==> src/rtl/mem_port_arbiter.sv <==
// Two-requester arbiter for data port 2 of the OTTER memory.
// R0 is the CPU load/store path, R1 is a secondary master (DMA or debug loader).
// A grant is decided combinationally in the same cycle as the request, so there is
// no grant latency and transfers can issue back to back.
// Read data returns one cycle after the grant and is routed back to whichever
// requester issued the read.
// A requester can hold LOCK to keep ownership of the port across a multi-transfer
// atomic sequence.
// In fixed-priority mode, a saturating wait counter force-grants R1 after it has
// been denied MAX_WAIT times in a row.
module mem_port_arbiter #(
  parameter int MAX_WAIT = 8,
  parameter int RR       = 0
) (
  input  logic        CLK,
  input  logic        RESET_N,
  input  logic        R0_REQ,
  input  logic        R0_LOCK,
  input  logic        R0_WE,
  input  logic [31:0] R0_ADDR,
  input  logic [31:0] R0_WDATA,
  input  logic [1:0]  R0_SIZE,
  input  logic        R0_SIGN,
  output logic        R0_ACK,
  output logic        R0_RVALID,
  output logic [31:0] R0_RDATA,
  input  logic        R1_REQ,
  input  logic        R1_LOCK,
  input  logic        R1_WE,
  input  logic [31:0] R1_ADDR,
  input  logic [31:0] R1_WDATA,
  input  logic [1:0]  R1_SIZE,
  input  logic        R1_SIGN,
  output logic        R1_ACK,
  output logic        R1_RVALID,
  output logic [31:0] R1_RDATA,
  output logic [31:0] MEM_ADDR2,
  output logic [31:0] MEM_DIN2,
  output logic        MEM_READ2,
  output logic        MEM_WRITE2,
  output logic [1:0]  MEM_SIZE,
  output logic        MEM_SIGN,
  input  logic [31:0] MEM_DOUT2
);

  localparam int WW = (MAX_WAIT < 1) ? 1 : $clog2(MAX_WAIT + 1);
  localparam logic [WW-1:0] WAIT_MAX = WW'(MAX_WAIT);

  typedef enum logic [1:0] {
    IDLE  = 2'd0,
    LOCK0 = 2'd1,
    LOCK1 = 2'd2
  } state_e;

  state_e        state_q, state_d;
  logic          last_grant_q, last_grant_d;
  logic [WW-1:0] wait_cnt_q, wait_cnt_d;
  logic          rd_owner_valid_q, rd_owner_valid_d;
  logic          rd_owner_q, rd_owner_d;

  logic idle_win_valid;
  logic idle_win;
  logic grant_valid;
  logic grant_idx;
  logic bus_sel;
  logic sel_we;
  logic sel_lock;

  // Unlocked arbitration: a lone requester wins. On a tie, round-robin mode picks the
  // requester that did not win last. Fixed mode picks R0 unless R1 has been denied
  // MAX_WAIT times.
  always_comb begin
    idle_win_valid = R0_REQ | R1_REQ;
    idle_win       = R1_REQ;
    if (R0_REQ && R1_REQ) begin
      if (RR != 0) begin
        idle_win = ~last_grant_q;
      end else begin
        idle_win = (wait_cnt_q == WAIT_MAX);
      end
    end
  end

  // While a lock is held only its owner may win. Once the owner drops LOCK, normal
  // arbitration takes over in that same cycle.
  always_comb begin
    grant_valid = idle_win_valid;
    grant_idx   = idle_win;
    case (state_q)
      LOCK0: begin
        if (R0_LOCK) begin
          grant_valid = R0_REQ;
          grant_idx   = 1'b0;
        end
      end
      LOCK1: begin
        if (R1_LOCK) begin
          grant_valid = R1_REQ;
          grant_idx   = 1'b1;
        end
      end
      default: begin
      end
    endcase
  end

  // Steer the winner's transfer onto the memory port. With no winner, the buses carry
  // R0's fields and both strobes stay low.
  always_comb begin
    bus_sel    = grant_valid & grant_idx;
    sel_we     = bus_sel ? R1_WE   : R0_WE;
    sel_lock   = bus_sel ? R1_LOCK : R0_LOCK;
    MEM_ADDR2  = bus_sel ? R1_ADDR  : R0_ADDR;
    MEM_DIN2   = bus_sel ? R1_WDATA : R0_WDATA;
    MEM_SIZE   = bus_sel ? R1_SIZE  : R0_SIZE;
    MEM_SIGN   = bus_sel ? R1_SIGN  : R0_SIGN;
    MEM_READ2  = grant_valid & ~sel_we;
    MEM_WRITE2 = grant_valid & sel_we;
    R0_ACK     = grant_valid & ~grant_idx;
    R1_ACK     = grant_valid & grant_idx;
  end

  // Next-state terms: lock ownership, last winner, R1 starvation count, and the owner
  // of the read in flight.
  always_comb begin
    state_d          = IDLE;
    last_grant_d     = last_grant_q;
    wait_cnt_d       = '0;
    rd_owner_valid_d = MEM_READ2;
    rd_owner_d       = grant_idx;

    if (grant_valid) begin
      last_grant_d = grant_idx;
      if (sel_lock) begin
        state_d = grant_idx ? LOCK1 : LOCK0;
      end
    end else begin
      case (state_q)
        LOCK0:   state_d = R0_LOCK ? LOCK0 : IDLE;
        LOCK1:   state_d = R1_LOCK ? LOCK1 : IDLE;
        default: state_d = IDLE;
      endcase
    end

    if (R1_REQ && !R1_ACK) begin
      wait_cnt_d = (wait_cnt_q == WAIT_MAX) ? WAIT_MAX : wait_cnt_q + 1'b1;
    end
  end

  // All arbiter state. Reset drops any lock and any pending read response, and biases
  // the first round-robin tie toward R0.
  always_ff @(posedge CLK or negedge RESET_N) begin
    if (!RESET_N) begin
      state_q          <= IDLE;
      last_grant_q     <= 1'b1;
      wait_cnt_q       <= '0;
      rd_owner_valid_q <= 1'b0;
      rd_owner_q       <= 1'b0;
    end else begin
      state_q          <= state_d;
      last_grant_q     <= last_grant_d;
      wait_cnt_q       <= wait_cnt_d;
      rd_owner_valid_q <= rd_owner_valid_d;
      rd_owner_q       <= rd_owner_d;
    end
  end

  assign R0_RVALID = rd_owner_valid_q & ~rd_owner_q;
  assign R1_RVALID = rd_owner_valid_q & rd_owner_q;
  assign R0_RDATA  = R0_RVALID ? MEM_DOUT2 : 32'h0;
  assign R1_RDATA  = R1_RVALID ? MEM_DOUT2 : 32'h0;

endmodule

==> config.mk <==
export PLATFORM = asap7
export DESIGN_NAME = mem_port_arbiter
export DESIGN_NICKNAME = d
export VERILOG_FILES = /design/src/rtl/mem_port_arbiter.sv
export SDC_FILE = /design/constraint.sdc
export NUM_CORES = 1
export LEC_CHECK = 0
export ABC_AREA = 1
export BUFFER_PORTS_ARGS = -buffer_cell BUFx2_ASAP7_75t_R
export CAP_MARGIN = 10
export CELL_PAD_IN_SITES_DETAIL_PLACEMENT = 0
export CELL_PAD_IN_SITES_GLOBAL_PLACEMENT = 2
export CORE_ASPECT_RATIO = 1.2
export CORE_MARGIN = 2.5
export CORE_UTILIZATION = 17
export CORNER = BC
export DETAILED_ROUTE_END_ITERATION = 6
export PLACE_DENSITY_LB_ADDON = 0.1
export REMOVE_ABC_BUFFERS = 1
export SKIP_CTS_REPAIR_TIMING = 1
export SLEW_MARGIN = 20
export SYNTH_ARGS = -nofsm -noshare
export SYNTH_HDL_FRONTEND = slang
export SYNTH_SLANG_ARGS = --single-unit
==> constraint.sdc <==
# times in ps, capacitances in fF
create_clock -name CLK -period 298 [get_ports CLK]
set_clock_uncertainty 5 [all_clocks]
set_input_delay 59.6 -clock CLK [delete_from_list [all_inputs] [get_ports CLK]]
set_output_delay 59.6 -clock CLK [all_outputs]
set_load 5 [all_outputs]
Word level (Yosys, flattened, before mapping)
Index checks and enable logic that the tools add are counted.
{"block": "classes", "n_addsub": 1, "eq_ne": 3, "bitwise": 10, "n_mux": 23, "n_reduce_logical": 3}
{"cell": "$mux W32", "count": 4}
{"cell": "$mux W2", "count": 5}
{"cell": "$mux W1", "count": 9}
{"cell": "$mux W4", "count": 2}
{"cell": "$and A1 B1 Y1", "count": 6}
{"cell": "$add A4 B1 Y4 const B", "count": 1}
{"cell": "$eq A4 B4 Y1 const B", "count": 1}
{"cell": "$pmux W1 S2", "count": 2}
{"cell": "$pmux W2 S2", "count": 1}
{"cell": "$not A1 Y1", "count": 3}
{"cell": "$eq A2 B1 Y1 const B", "count": 1}
{"cell": "$eq A2 B2 Y1 const B", "count": 1}
{"cell": "$logic_and A1 B1 Y1", "count": 2}
{"cell": "$logic_not A1 Y1", "count": 1}
{"cell": "$or A1 B1 Y1", "count": 1}
{"block": "word_totals", "ff_bits": 8, "word_cells": 44, "output_inout_bits": 137, "inputBits": 174}

Depth between registers and ports, before layout
Gate-level depths: netlist (run 1).
{"block": "logic_depth", "ltp_word": 8, "mapped_depth": 8, "mapped_depth_nobuf": 7}

Worst setup path before layout (run 1)
Ideal clock, no wire load.
{"block": "synth_path", "kind": "input port to output port", "startpoint": "input port R1_REQ", "endpoint": "output port MEM_DIN2[25]", "setup_slack_ps": 33.0, "t_arrival_ps": 200.4, "path_buffers": 2, "cell_stages": 8, "required_ps": 233.4, "cell_sequence": "BUFx6f INVx2 AOI21x1 OAI21x1 NOR2x2 BUFx6f NAND2x1 NAND2x1"}
{"block": "synth_via", "elab_chain_cells": 6, "elab_cells_between_ends": 11, "cone_classes": "8 x mux; 2 x bitwise; 1 x reduce/logical"}
{"item": "from (decl)", "line_no": "27", "source": "input logic R1_REQ,"}
{"item": "$logic_and A1 B1 Y1", "line_no": "75", "source": "if (R0_REQ && R1_REQ) begin"}
{"item": "$mux W1", "line_no": "75"}
{"item": "$mux W1, on equally long branches", "line_no": "97, 91"}
{"item": "$pmux W1 S2", "line_no": "89", "source": "case (state_q)"}
{"item": "$and A1 B1 Y1 (*)"}
{"item": "via R1_ACK", "line_no": "34", "source": "output logic R1_ACK,"}
{"item": "$mux W32 (*)", "line_no": "114", "source": "MEM_DIN2 = bus_sel ? R1_WDATA : R0_WDATA;"}
{"item": "to (decl)", "line_no": "38", "source": "output logic [31:0] MEM_DIN2,"}
The timed path passes the listed nets; every way through them passes the cells marked *.

Final worst setup path (run 1)
{"block": "layout_path", "startpoint": "register state_q[0]", "endpoint": "output port MEM_DIN2[13]"}
{"block": "layout_via", "elab_chain_cells": 4, "elab_cells_between_ends": 6, "cone_classes": "2 x eq/ne; 3 x mux; 1 x bitwise"}
{"item": "from (decl)", "line_no": "55", "source": "state_e state_q, state_d;"}
{"item": "from (signal assigned)", "line_no": "160", "source": "state_q <= state_d;"}
{"item": "$eq A2 B2 Y1 or $eq A2 B1 Y1 (tied branches)", "line_no": "89"}
{"item": "$pmux W1 S2", "line_no": "89"}
{"item": "$and A1 B1 Y1 (*)", "line_no": "110", "source": "bus_sel = grant_valid & grant_idx;"}
{"item": "$mux W32 (*)", "line_no": "114"}
Every way passes the cells marked *; elsewhere a longest branch is shown, timed or not.

==> impl_metrics.env, run 1 <==
export IMPL_final_common_cell="BUFx2"
export IMPL_cts_tree="done"
export IMPL_violations="setup timing"
export IMPL_power_density_nw_per_um2=7692
export IMPL_worstSetupEndpointType="output pin"
export IMPL_fp_dieW_microns=17.98
export IMPL_syn_to_final_growth_pct=89.45
export IMPL_setup_viol=62
export IMPL_drv_slew=0
export IMPL_hold_viol=0
export IMPL_grt_m3_usage=0.08596
export IMPL_place_gp_congestion=0.5452
export IMPL_clkPwrFrac=0.074
export IMPL_period_minus_slack_ps=303.5
export IMPL_netlist_area_sq_um=34.39
export IMPL_grt_pass1_wl_mm=2.720
export IMPL_multiInputGateArea_sq_um=29.25
export IMPL_busiest_layer="M2"
export IMPL_coreArea_sq_um=195.1
export IMPL_grtUsagem4=0.08247
export IMPL_seqCellArea_sq_um=3.033
export IMPL_io_buffers=310
export IMPL_min_period_over_period=1.018
export IMPL_worstSkewPairLatency_ps=34
export IMPL_p_total_w=0.0005012
export IMPL_start_kind="flip-flop"
export IMPL_cp_max_fo=10
export IMPL_post_place_ws_ps=9.268
export IMPL_ys_seq_elements=8
export IMPL_clockBufferDepth=2
export IMPL_ioPinCount=311
export IMPL_syn_area_per_cell_sq_um=0.09771
export IMPL_synth_warnings=1
export IMPL_switching_power_w=0.0002599
export IMPL_drive_gt1_frac=0.6109
export IMPL_cts_clk_slew_worst_paths_ps=9
export IMPL_p_leak_nw=46.57
export IMPL_max_freq_mhz=3295
export IMPL_p_comb_frac=0.857
export IMPL_rsz0062_at_grt="true"
export IMPL_worst_pin_slew_ps=154.7
export IMPL_vias_per_cell=5.247
export IMPL_path_class="reg2out"
export IMPL_setup_slack_ps=-5.507
export IMPL_cts_buffers=3
export IMPL_cts_htree_levels=1
export IMPL_grt_overflow=0
export IMPL_p_int_w=0.0002413
export IMPL_ir_drop_mv=1.508
export IMPL_hold_class="in2async"
export IMPL_die_h_microns=20.58
export IMPL_hpwlAfterDp_mm=1.853
export IMPL_worstPathArrival_ps=239
export IMPL_first_global_vias=4159
export IMPL_drv_cap=0
export IMPL_p_sw_frac=0.5185
export IMPL_fp_row_count=56
export IMPL_synth_distinct_cells=21
export IMPL_grt_max_degree=34
export IMPL_drc_errors=0
export IMPL_fp_dieArea_sq_um=370.1
export IMPL_nNetsFinal=857
export IMPL_start_util=0.1763
export IMPL_antennaDiodeCount=0
export IMPL_wl_mm=2.061
export IMPL_layout_common_cells="BUFx2 (244), NAND2x1 (182), BUFx3 (84), AND2x2 (34), AND3x1 (33)"
export IMPL_clock_root_buffer="BUFx4"
export IMPL_setup_tns_ps=-215.8
export IMPL_netlist_instances=352
export IMPL_grt_use_m2=0.09716
export IMPL_wl_per_cell_microns=2.599
export IMPL_ys_seq_area_frac=0.08817
export IMPL_first_iter_violations=108
export IMPL_cts_sinks=8
export IMPL_ant_nets=0
export IMPL_slew_headroom=0.5166
export IMPL_status="finished, violations left"
export IMPL_seqPwrFrac=0.069
export IMPL_num_vias=4161
export IMPL_fillers=1026
export IMPL_crit_required_ps=233
export IMPL_drt_pass1_iterations=4
export IMPL_track_usage=0.06161
[sequential cells by signal, summed over array words and instances (netlist names)]
name,count
rd_owner_q,1
rd_owner_valid_q,1
state_q,2
wait_cnt_q,4
[Yosys cell counts, drive strengths merged]
library cell | instances | share of area
NAND2 | 208 | 0.53
AOI211 | 1 | 0.0051
AND2 | 34 | 0.086
AO21 | 1 | 0.0025
NOR3 | 1 | 0.0047
OA21 | 2 | 0.0059
AOI21 | 6 | 0.020
INV | 12 | 0.016
BUF | 25 | 0.085
NOR2 | 9 | 0.025
XOR2 | 2 | 0.0093
AND3 | 34 | 0.087
TIEHI | 1 | 0.0013
DFFASRHQN | 8 | 0.088
NAND3 | 2 | 0.0093
OAI21 | 6 | 0.020
[routing by layer]
metal / routed length (microns) / up-vias
M1: - / 1722
M2: 571 / 1936
M3: 696 / 377
M4: 528 / 120
M5: 260 / 4
M6: 3 / 2
M7: 0 / -
[cell families (layout without fill, tap and decap cells)]
group	after synthesis	after routing	synth area share
flops	8	8	0.08817
compound gates	16	16	0.05426
other cells	1	8	0.001272
xor+xnor	2	2	0.009326
buf+inv	37	359	0.1009
simple gates	288	288	0.7461
[final cells by class]
cell class,count,share of cell area
repair buffers,344,0.4359
multi-input cells,306,0.4489
inverters,12,0.008503
tie cells,8,0.005370
well taps,112,0.05012
flip-flops and latches,8,0.04654
clock buffers,3,0.004699
[critical path, cell delays in order (launching register included)]
cell and delay (ps):
DFFASRHQNx1 44, BUFx3 19, NAND2x2 11, NOR2x2 13
NAND2x1 13, OAI21x1 14, NOR2x2 14, BUFx6f 16
BUFx6f 18, NAND2x1 9, NAND2x1 8, BUFx3 17
[per-stage QoR]
stage	hold WS (ps)	area [sq um]	instances	util
finish	17.44	65.16	793	0.3339
global route	17.47	65.16	793	0.3339
CTS	17.60	59.79	776	0.3064
detailed placement	54.67	59.49	773	0.3048
global placement	54.14	59.49	773	0.3048
floorplan	37.70	31.78	334	-
[power by group through the flow]
stage	combinational [W]	clock [W]	sequential (W)
2_1_floorplan	0.000229	0	0.0000387
5_1_grt	0.000449	0.0000396	0.0000347
4_1_cts	0.000385	0.0000377	0.0000352
6_report	0.000429	0.0000372	0.0000345
3_3_place_gp	0.000386	0	0.0000356
3_5_place_dp	0.000385	0	0.0000357
[path summary, 6_finish.rpt]
kind                                          from                 endpoint  slack (ps)  depth (start not counted)
max                           state_q[0]$_DFF_PN0_             MEM_DIN2[13]          -6                         11
min                                        RESET_N  wait_cnt_q[1]$_DFF_PN0_          17                          1
min reg2reg                wait_cnt_q[0]$_DFF_PN0_  wait_cnt_q[0]$_DFF_PN0_          55                          2
min in group CLK                           R1_LOCK     state_q[1]$_DFF_PN0_          36                          2
max in group asynchronous                  RESET_N  wait_cnt_q[3]$_DFF_PN0_         261                          1
max reg2reg                   state_q[0]$_DFF_PN0_  wait_cnt_q[0]$_DFF_PN0_          99                          9
Note: power is estimated with default switching activity, not from simulation.
==> inputs of run 2 (changes only) <==
--- a/config.mk
+++ b/config.mk
@@ -5,14 +5,13 @@
 export SDC_FILE = /design/constraint.sdc
 export NUM_CORES = 1
 export LEC_CHECK = 0
-export ABC_AREA = 1
 export BUFFER_PORTS_ARGS = -buffer_cell BUFx2_ASAP7_75t_R
 export CAP_MARGIN = 10
 export CELL_PAD_IN_SITES_DETAIL_PLACEMENT = 0
 export CELL_PAD_IN_SITES_GLOBAL_PLACEMENT = 2
 export CORE_ASPECT_RATIO = 1.2
 export CORE_MARGIN = 2.5
-export CORE_UTILIZATION = 17
+export CORE_UTILIZATION = 14
 export CORNER = BC
 export DETAILED_ROUTE_END_ITERATION = 6
 export PLACE_DENSITY_LB_ADDON = 0.1
==> run 2 against run 1 <==
  * The flow now finishes without violations
  * Critical path depth decreased by 4
  * Core utilization fell by 5.2 points
  * Fmax up 3.9%
  * Clock power grew 2%
  * Final cell count down 12%
  * Via count fell by 6.3%
  * First-iteration DRC count down 54%
  * Critical path type unchanged
  * Largest cell class is now non-clock buffers
  * Largest power group unchanged
==> impl_metrics.env, run 2 <==
export IMPL_status="finished clean"
export IMPL_drc_errors=0
export IMPL_drv_cap=0
export IMPL_clkPwrFrac=0.086
export IMPL_worstSetupEndpointType="output pin"
export IMPL_cts_sinks=8
export IMPL_fp_dieArea_sq_um=356.9
export IMPL_cts_tree="done"
export IMPL_drv_slew=0
export IMPL_reg2regPathDepth=6
export IMPL_setup_viol=0
export IMPL_max_freq_mhz=3424
export IMPL_p_int_w=0.0002265
export IMPL_yosysTopAreaCell="AND2x2"
export IMPL_largest_reg_flops=4
export IMPL_coreArea_sq_um=186.8
export IMPL_yosysMostFrequentCell="AND2x2"
export IMPL_period_minus_slack_ps=292.0
export IMPL_first_global_vias=3868
export IMPL_cts_buffers=3
export IMPL_grt_overflow=0
export IMPL_p_comb_frac=0.835
export IMPL_wl_mm=1.974
export IMPL_ys_seq_elements=8
export IMPL_synth_main_ff_cell="DFFASRHQNx1"
export IMPL_hold_class="in2async"
export IMPL_worst_path_buf_inv=4
export IMPL_synth_warnings=1
export IMPL_antennaDiodeCount=0
export IMPL_clockBufferDepth=2
export IMPL_grt_pass1_wl_mm=2.600
export IMPL_start_util=0.1443
export IMPL_r2r_end="state_q[0]$_DFF_PN0_"
export IMPL_path_class="reg2out"
export IMPL_cts_clk_slew_worst_paths_ps=10
export IMPL_path_delay_family="compound AO/OA/AOI/OAI gates"
export IMPL_io_buffers=310
export IMPL_worst_pin_slew_ps=72.52
export IMPL_drive_gt1_frac=0.7863
export IMPL_worstPathArrival_ps=227
export IMPL_ir_drop_mv=2.051
export IMPL_ioPinCount=311
export IMPL_cts_htree_levels=1
export IMPL_synthTopCellsByArea="AND2x2 (33%), AO21x1 (16%), DFFASRHQNx1 (11%), AND3x1 (11%), AO21x2 (7.6%)"
export IMPL_crit_chain="INVx1 > OA31x2 > AO21x2 > INVx3 > BUFx3 > AO21x2 > BUFx2"
export IMPL_fin_cells=695
export IMPL_max_stage_delay_ps=45
export IMPL_hpwlAfterDp_mm=1.784
export IMPL_seqPwrFrac=0.079
export IMPL_ff2ff_setup_slack_ps=131
export IMPL_clock_root_buffer="BUFx4"
export IMPL_die_h_microns=20.20
export IMPL_crit_required_ps=233
export IMPL_r2r_start="state_q[0]$_DFF_PN0_"
export IMPL_async_flop_share=1.000
export IMPL_hold_viol=0
export IMPL_top_regs="wait_cnt_q x4, state_q x2"
export IMPL_slew_headroom=0.7734
export IMPL_switching_power_w=0.0002124
export IMPL_ys_top_cells_by_count="AND2x2 (101), AO21x1 (50), AND3x1 (33)"
export IMPL_first_iter_violations=50
export IMPL_netlist_instances=275
export IMPL_final_common_cell="BUFx2"
export IMPL_largest_register="wait_cnt_q"
export IMPL_crit_slowest_cell="DFFASRHQNx1"
export IMPL_start_kind="flip-flop"
export IMPL_fp_row_count=55
export IMPL_p_sw_frac=0.4839
export IMPL_fillers=1022
export IMPL_startpoint="wait_cnt_q[2]$_DFF_PN0_"
export IMPL_p_leak_nw=34.38
export IMPL_cp_max_fo=16
export IMPL_syn_to_final_growth_pct=95.62
export IMPL_nNetsFinal=761
export IMPL_rsz0062_at_grt="true"
export IMPL_grt_max_degree=34
export IMPL_num_vias=3898
export IMPL_layout_common_cells="BUFx2 (310), AND2x2 (101), AO21x1 (50), AND3x1 (33), AO21x2 (20)"
export IMPL_power_density_nw_per_um2=8324
export IMPL_ant_nets=0
export IMPL_netlist_area_sq_um=26.96
export IMPL_place_inst=690
export IMPL_vias_per_cell=5.609
export IMPL_wl_per_cell_microns=2.840
export IMPL_min_period_over_period=0.9799
export IMPL_ys_seq_area_frac=0.1125
export IMPL_setup_slack_ps=5.985
export IMPL_synth_distinct_cells=26
export IMPL_post_place_ws_ps=12.70
export IMPL_worstSkewPairLatency_ps=34
export IMPL_fp_dieW_microns=17.67
export IMPL_place_gp_congestion=0.5380
export IMPL_syn_area_per_cell_sq_um=0.09803
export IMPL_yosysTopAreaCellShare=0.3277
export IMPL_cpMostUsedCell="AO21x2"
export IMPL_track_usage=0.06200
export IMPL_drt_pass1_iterations=4
[run 2: cell count changes after synthesis, moves of 3 or more]
cell     before  now
NAND2x1     205    3
AND2x2       34  101
AO21x1        1   50
AO21x2        0   20
BUFx6f       15    5
BUFx2        10   18
AOI21x1       6    0
NOR2x1        8    2
AND4x1        0    4
NAND2x2       3    0
OR3x1         0    3
[run 2: kinds of logic after synthesis]
logic type,Yosys count,share of synthesized area
and+or+nand+nor,149,0.4878
AOI/OAI and AO/OA,80,0.2850
buffers and inverters,35,0.1011
DFF,8,0.1125
xor gates and xnor gates,2,0.01190
other,1,0.001622
[run 2: per-layer routing]
layer  vias to the layer above  wire length (microns)  global-route usage
M1                        1535                      -                   -
M5                          10                    445             0.07587
M6                          10                      0                   0
M2                        1750                    462             0.08149
M4                         215                    333             0.05096
M7                           -                      0                   0
M3                         378                    731              0.1056
[run 2: how the worst max path moves through the flow]
stage	end	slack [ps]	cells after the start
floorplan	MEM_ADDR2[0]	-58	5
global placement	MEM_DIN2[16]	14	8
detailed placement	MEM_DIN2[12]	13	8
CTS	MEM_ADDR2[13]	-8	7
global route	MEM_DIN2[7]	-4	7
finish	MEM_DIN2[9]	6	7
[run 2: layout make-up]
type	instances	area, sq um	area share
timing repair buffer	325	24.20	0.4589
clock buffer	3	0.3062	0.005806
inverter	10	0.4811	0.009124
tie	8	0.3499	0.006635
tap	110	3.208	0.06082
sequential	8	3.033	0.05751
multi-input combinational	231	21.16	0.4012
[run 2: through the flow]
stage	hold WS [ps]	util	TNS, ps	power (W)	cell area, sq um
3_3_place_gp	53.40	0.2794	0	0.0004065	52.20
5_1_grt	18.34	0.2822	-37.78	0.0004572	52.74
3_5_place_dp	53.97	0.2794	0	0.0004059	52.20
2_1_floorplan	37.70	-	-4128	0.0002574	25.02
4_1_cts	19.00	0.2810	-148.3	0.0004442	52.50
6_report	18.00	0.2822	0	0.0004390	52.74
[run 2: power groups by stage]
stage | sequential (W) | combinational, W | clock [W]
final | 0.0000346 | 0.000366 | 0.0000379
after detailed placement | 0.0000354 | 0.000371 | 0
after global routing | 0.0000349 | 0.000383 | 0.0000398
after CTS | 0.0000349 | 0.000371 | 0.0000382
after global placement | 0.0000353 | 0.000371 | 0
after floorplan | 0.0000399 | 0.000218 | 0
==> inputs of run 3 (changes only) <==
--- a/config.mk
+++ b/config.mk
@@ -9,7 +9,6 @@
 export CAP_MARGIN = 10
 export CELL_PAD_IN_SITES_DETAIL_PLACEMENT = 0
 export CELL_PAD_IN_SITES_GLOBAL_PLACEMENT = 2
-export CORE_ASPECT_RATIO = 1.2
 export CORE_MARGIN = 2.5
 export CORE_UTILIZATION = 14
 export CORNER = BC
==> run 3 against run 2 <==
  * First-iteration DRC count up 38%
  * Hold slack lost 0.81 ps
  * Sequential power about the same
  * Global-route usage rose by 0.098 points
  * Critical path type unchanged
  * Clock power hardly changed
  * Via count rose by 1.3%
  * Routed wire length grew 3.0%
==> impl_metrics.env, run 3 (synthesized netlist as in run 2, its figures left out) <==
export IMPL_hpwlAfterDp_mm=1.796
export IMPL_crit_chain="INVx1 > OA31x2 > AO21x2 > BUFx6f > BUFx6f > AND2x2 > AO21x2 > BUFx3"
export IMPL_grt_pass1_wl_mm=2.675
export IMPL_path_class="reg2out"
export IMPL_drive_gt1_frac=0.7900
export IMPL_first_global_vias=3791
export IMPL_hold_class="in2async"
export IMPL_layout_common_cells="BUFx2 (247), AND2x2 (81), BUFx3 (64), AO21x1 (51), AND3x1 (33)"
export IMPL_fp_dieW_microns=18.88
export IMPL_final_common_cell="BUFx2"
export IMPL_drv_cap=0
export IMPL_cts_buffers=3
export IMPL_max_freq_mhz=3368
export IMPL_grt_max_degree=34
export IMPL_fp_row_count=50
export IMPL_setup_viol=0
export IMPL_start_kind="flip-flop"
export IMPL_max_stage_delay_ps=48
export IMPL_syn_to_final_growth_pct=115.0
export IMPL_drt_pass1_iterations=3
export IMPL_final_util=0.3105
export IMPL_num_vias=3948
export IMPL_track_usage=0.06298
export IMPL_ioPinCount=311
export IMPL_place_gp_congestion=0.5405
export IMPL_status="finished clean"
export IMPL_grt_overflow=0
export IMPL_worstPathArrival_ps=232
export IMPL_design_area_sq_um=57.96
export IMPL_largest_reg_flops=4
export IMPL_largest_register="wait_cnt_q"
export IMPL_cts_clk_slew_worst_paths_ps=10
export IMPL_p_leak_nw=41.82
export IMPL_ant_nets=0
export IMPL_vias_per_cell=5.640
export IMPL_power_density_nw_per_um2=8464
export IMPL_cts_sinks=8
export IMPL_clockBufferDepth=2
export IMPL_top_regs="wait_cnt_q x4, state_q x2"
export IMPL_drc_errors=0
export IMPL_worstSkewPairLatency_ps=35
export IMPL_setup_slack_ps=1.054
export IMPL_p_total_w=0.0004906
export IMPL_cts_htree_levels=1
export IMPL_coreArea_sq_um=186.6
export IMPL_period_minus_slack_ps=296.9
export IMPL_io_buffers=310
export IMPL_wl_mm=2.033
export IMPL_slew_headroom=0.7589
export IMPL_min_period_over_period=0.9965
export IMPL_cts_tree="done"
export IMPL_setup_tns_ps=0
export IMPL_cp_max_fo=11
export IMPL_clock_root_buffer="BUFx4"
export IMPL_reg2regPathDepth=6
export IMPL_ir_drop_mv=2.058
export IMPL_placed_area_sq_um=52.05
export IMPL_r2r_end="state_q[0]$_DFF_PN0_"
export IMPL_crit_required_ps=233
export IMPL_die_h_microns=18.88
export IMPL_antennaDiodeCount=0
export IMPL_drv_slew=0
export IMPL_r2r_start="wait_cnt_q[2]$_DFF_PN0_"
export IMPL_worst_pin_slew_ps=77.16
export IMPL_wl_per_cell_microns=2.904
export IMPL_worstSetupEndpointType="output pin"
export IMPL_hold_viol=0
export IMPL_fp_dieArea_sq_um=356.3
export IMPL_ff2ff_setup_slack_ps=124
export IMPL_start_util=0.1445
export IMPL_post_place_ws_ps=12.66
export IMPL_rsz0062_at_grt="true"
export IMPL_crit_slowest_cell="DFFASRHQNx1"
export IMPL_nNetsFinal=776
export IMPL_first_iter_violations=69
export IMPL_fillers=986
run 3: cell types whose count changed in the layout (fill, tap and decap cells not counted), moves of 2 or more:
cell | previous run | this run
BUFx2 | 310 | 247
BUFx3 | 10 | 64
AND2x2 | 101 | 81
AND2x4 | 0 | 20
BUFx6f | 5 | 19
BUFx12f | 0 | 7
BUFx4f | 0 | 2
run 3: how the worst max path moves through the flow:
| stage | start | end | slack, ps | cells after the start |
|---|---|---|---|---|
| final | wait_cnt_q[2]$_DFF_PN0_ | MEM_DIN2[15] | 1 | 8 |
| after global routing | state_q[0]$_DFF_PN0_ | MEM_DIN2[15] | -7 | 8 |
| after CTS | wait_cnt_q[2]$_DFF_PN0_ | MEM_DIN2[14] | -9 | 7 |
| after detailed placement | R0_LOCK | MEM_DIN2[19] | 13 | 8 |
| after global placement | R0_LOCK | MEM_DIN2[19] | 15 | 8 |
| after floorplan | R1_LOCK | MEM_ADDR2[0] | -58 | 5 |
run 3: through the flow:
stage,std cells,hold WS (ps)
after floorplan,257,37.70
after global placement,681,53.27
after detailed placement,681,53.97
after CTS,684,17.68
after global routing,700,17.21
final,700,17.20
run 3: area by class of cell:
type                            count  area, sq um  area share
Sequential cell                     8        3.033     0.05233
Multi-Input combinational cell    232        22.41      0.3867
Inverter                           10       0.4957    0.008553
Tie cell                            8       0.3499    0.006038
Tap cell                          100        2.916     0.05031
Clock buffer                        3       0.3062    0.005283
Timing Repair Buffer              339        28.45      0.4908
run 3: where the power goes:
group / internal (W) / switching (W)
combinational: 0.000212 / 0.000206
clock: 0.0000240 / 0.0000140
sequential: 0.0000318 / 0.00000289
run 3: worst max-delay path, delay by kind of cell, from the launching register on:
family,cells,cell delay [ps]
AOI/OAI and AO/OA,3,65
buffers and inverters,4,65
DFF,1,48
and+or+nand+nor,1,15
run 3: per-layer routing:
metal  vias to the layer above  track usage  wire length, microns
M2                        1780      0.09464                   580
M6                           0            0                     0
M7                           -            0                     0
M5                           0      0.07602                   417
M4                         221      0.06249                   355
M3                         380      0.09006                   680
M1                        1567            -                     -
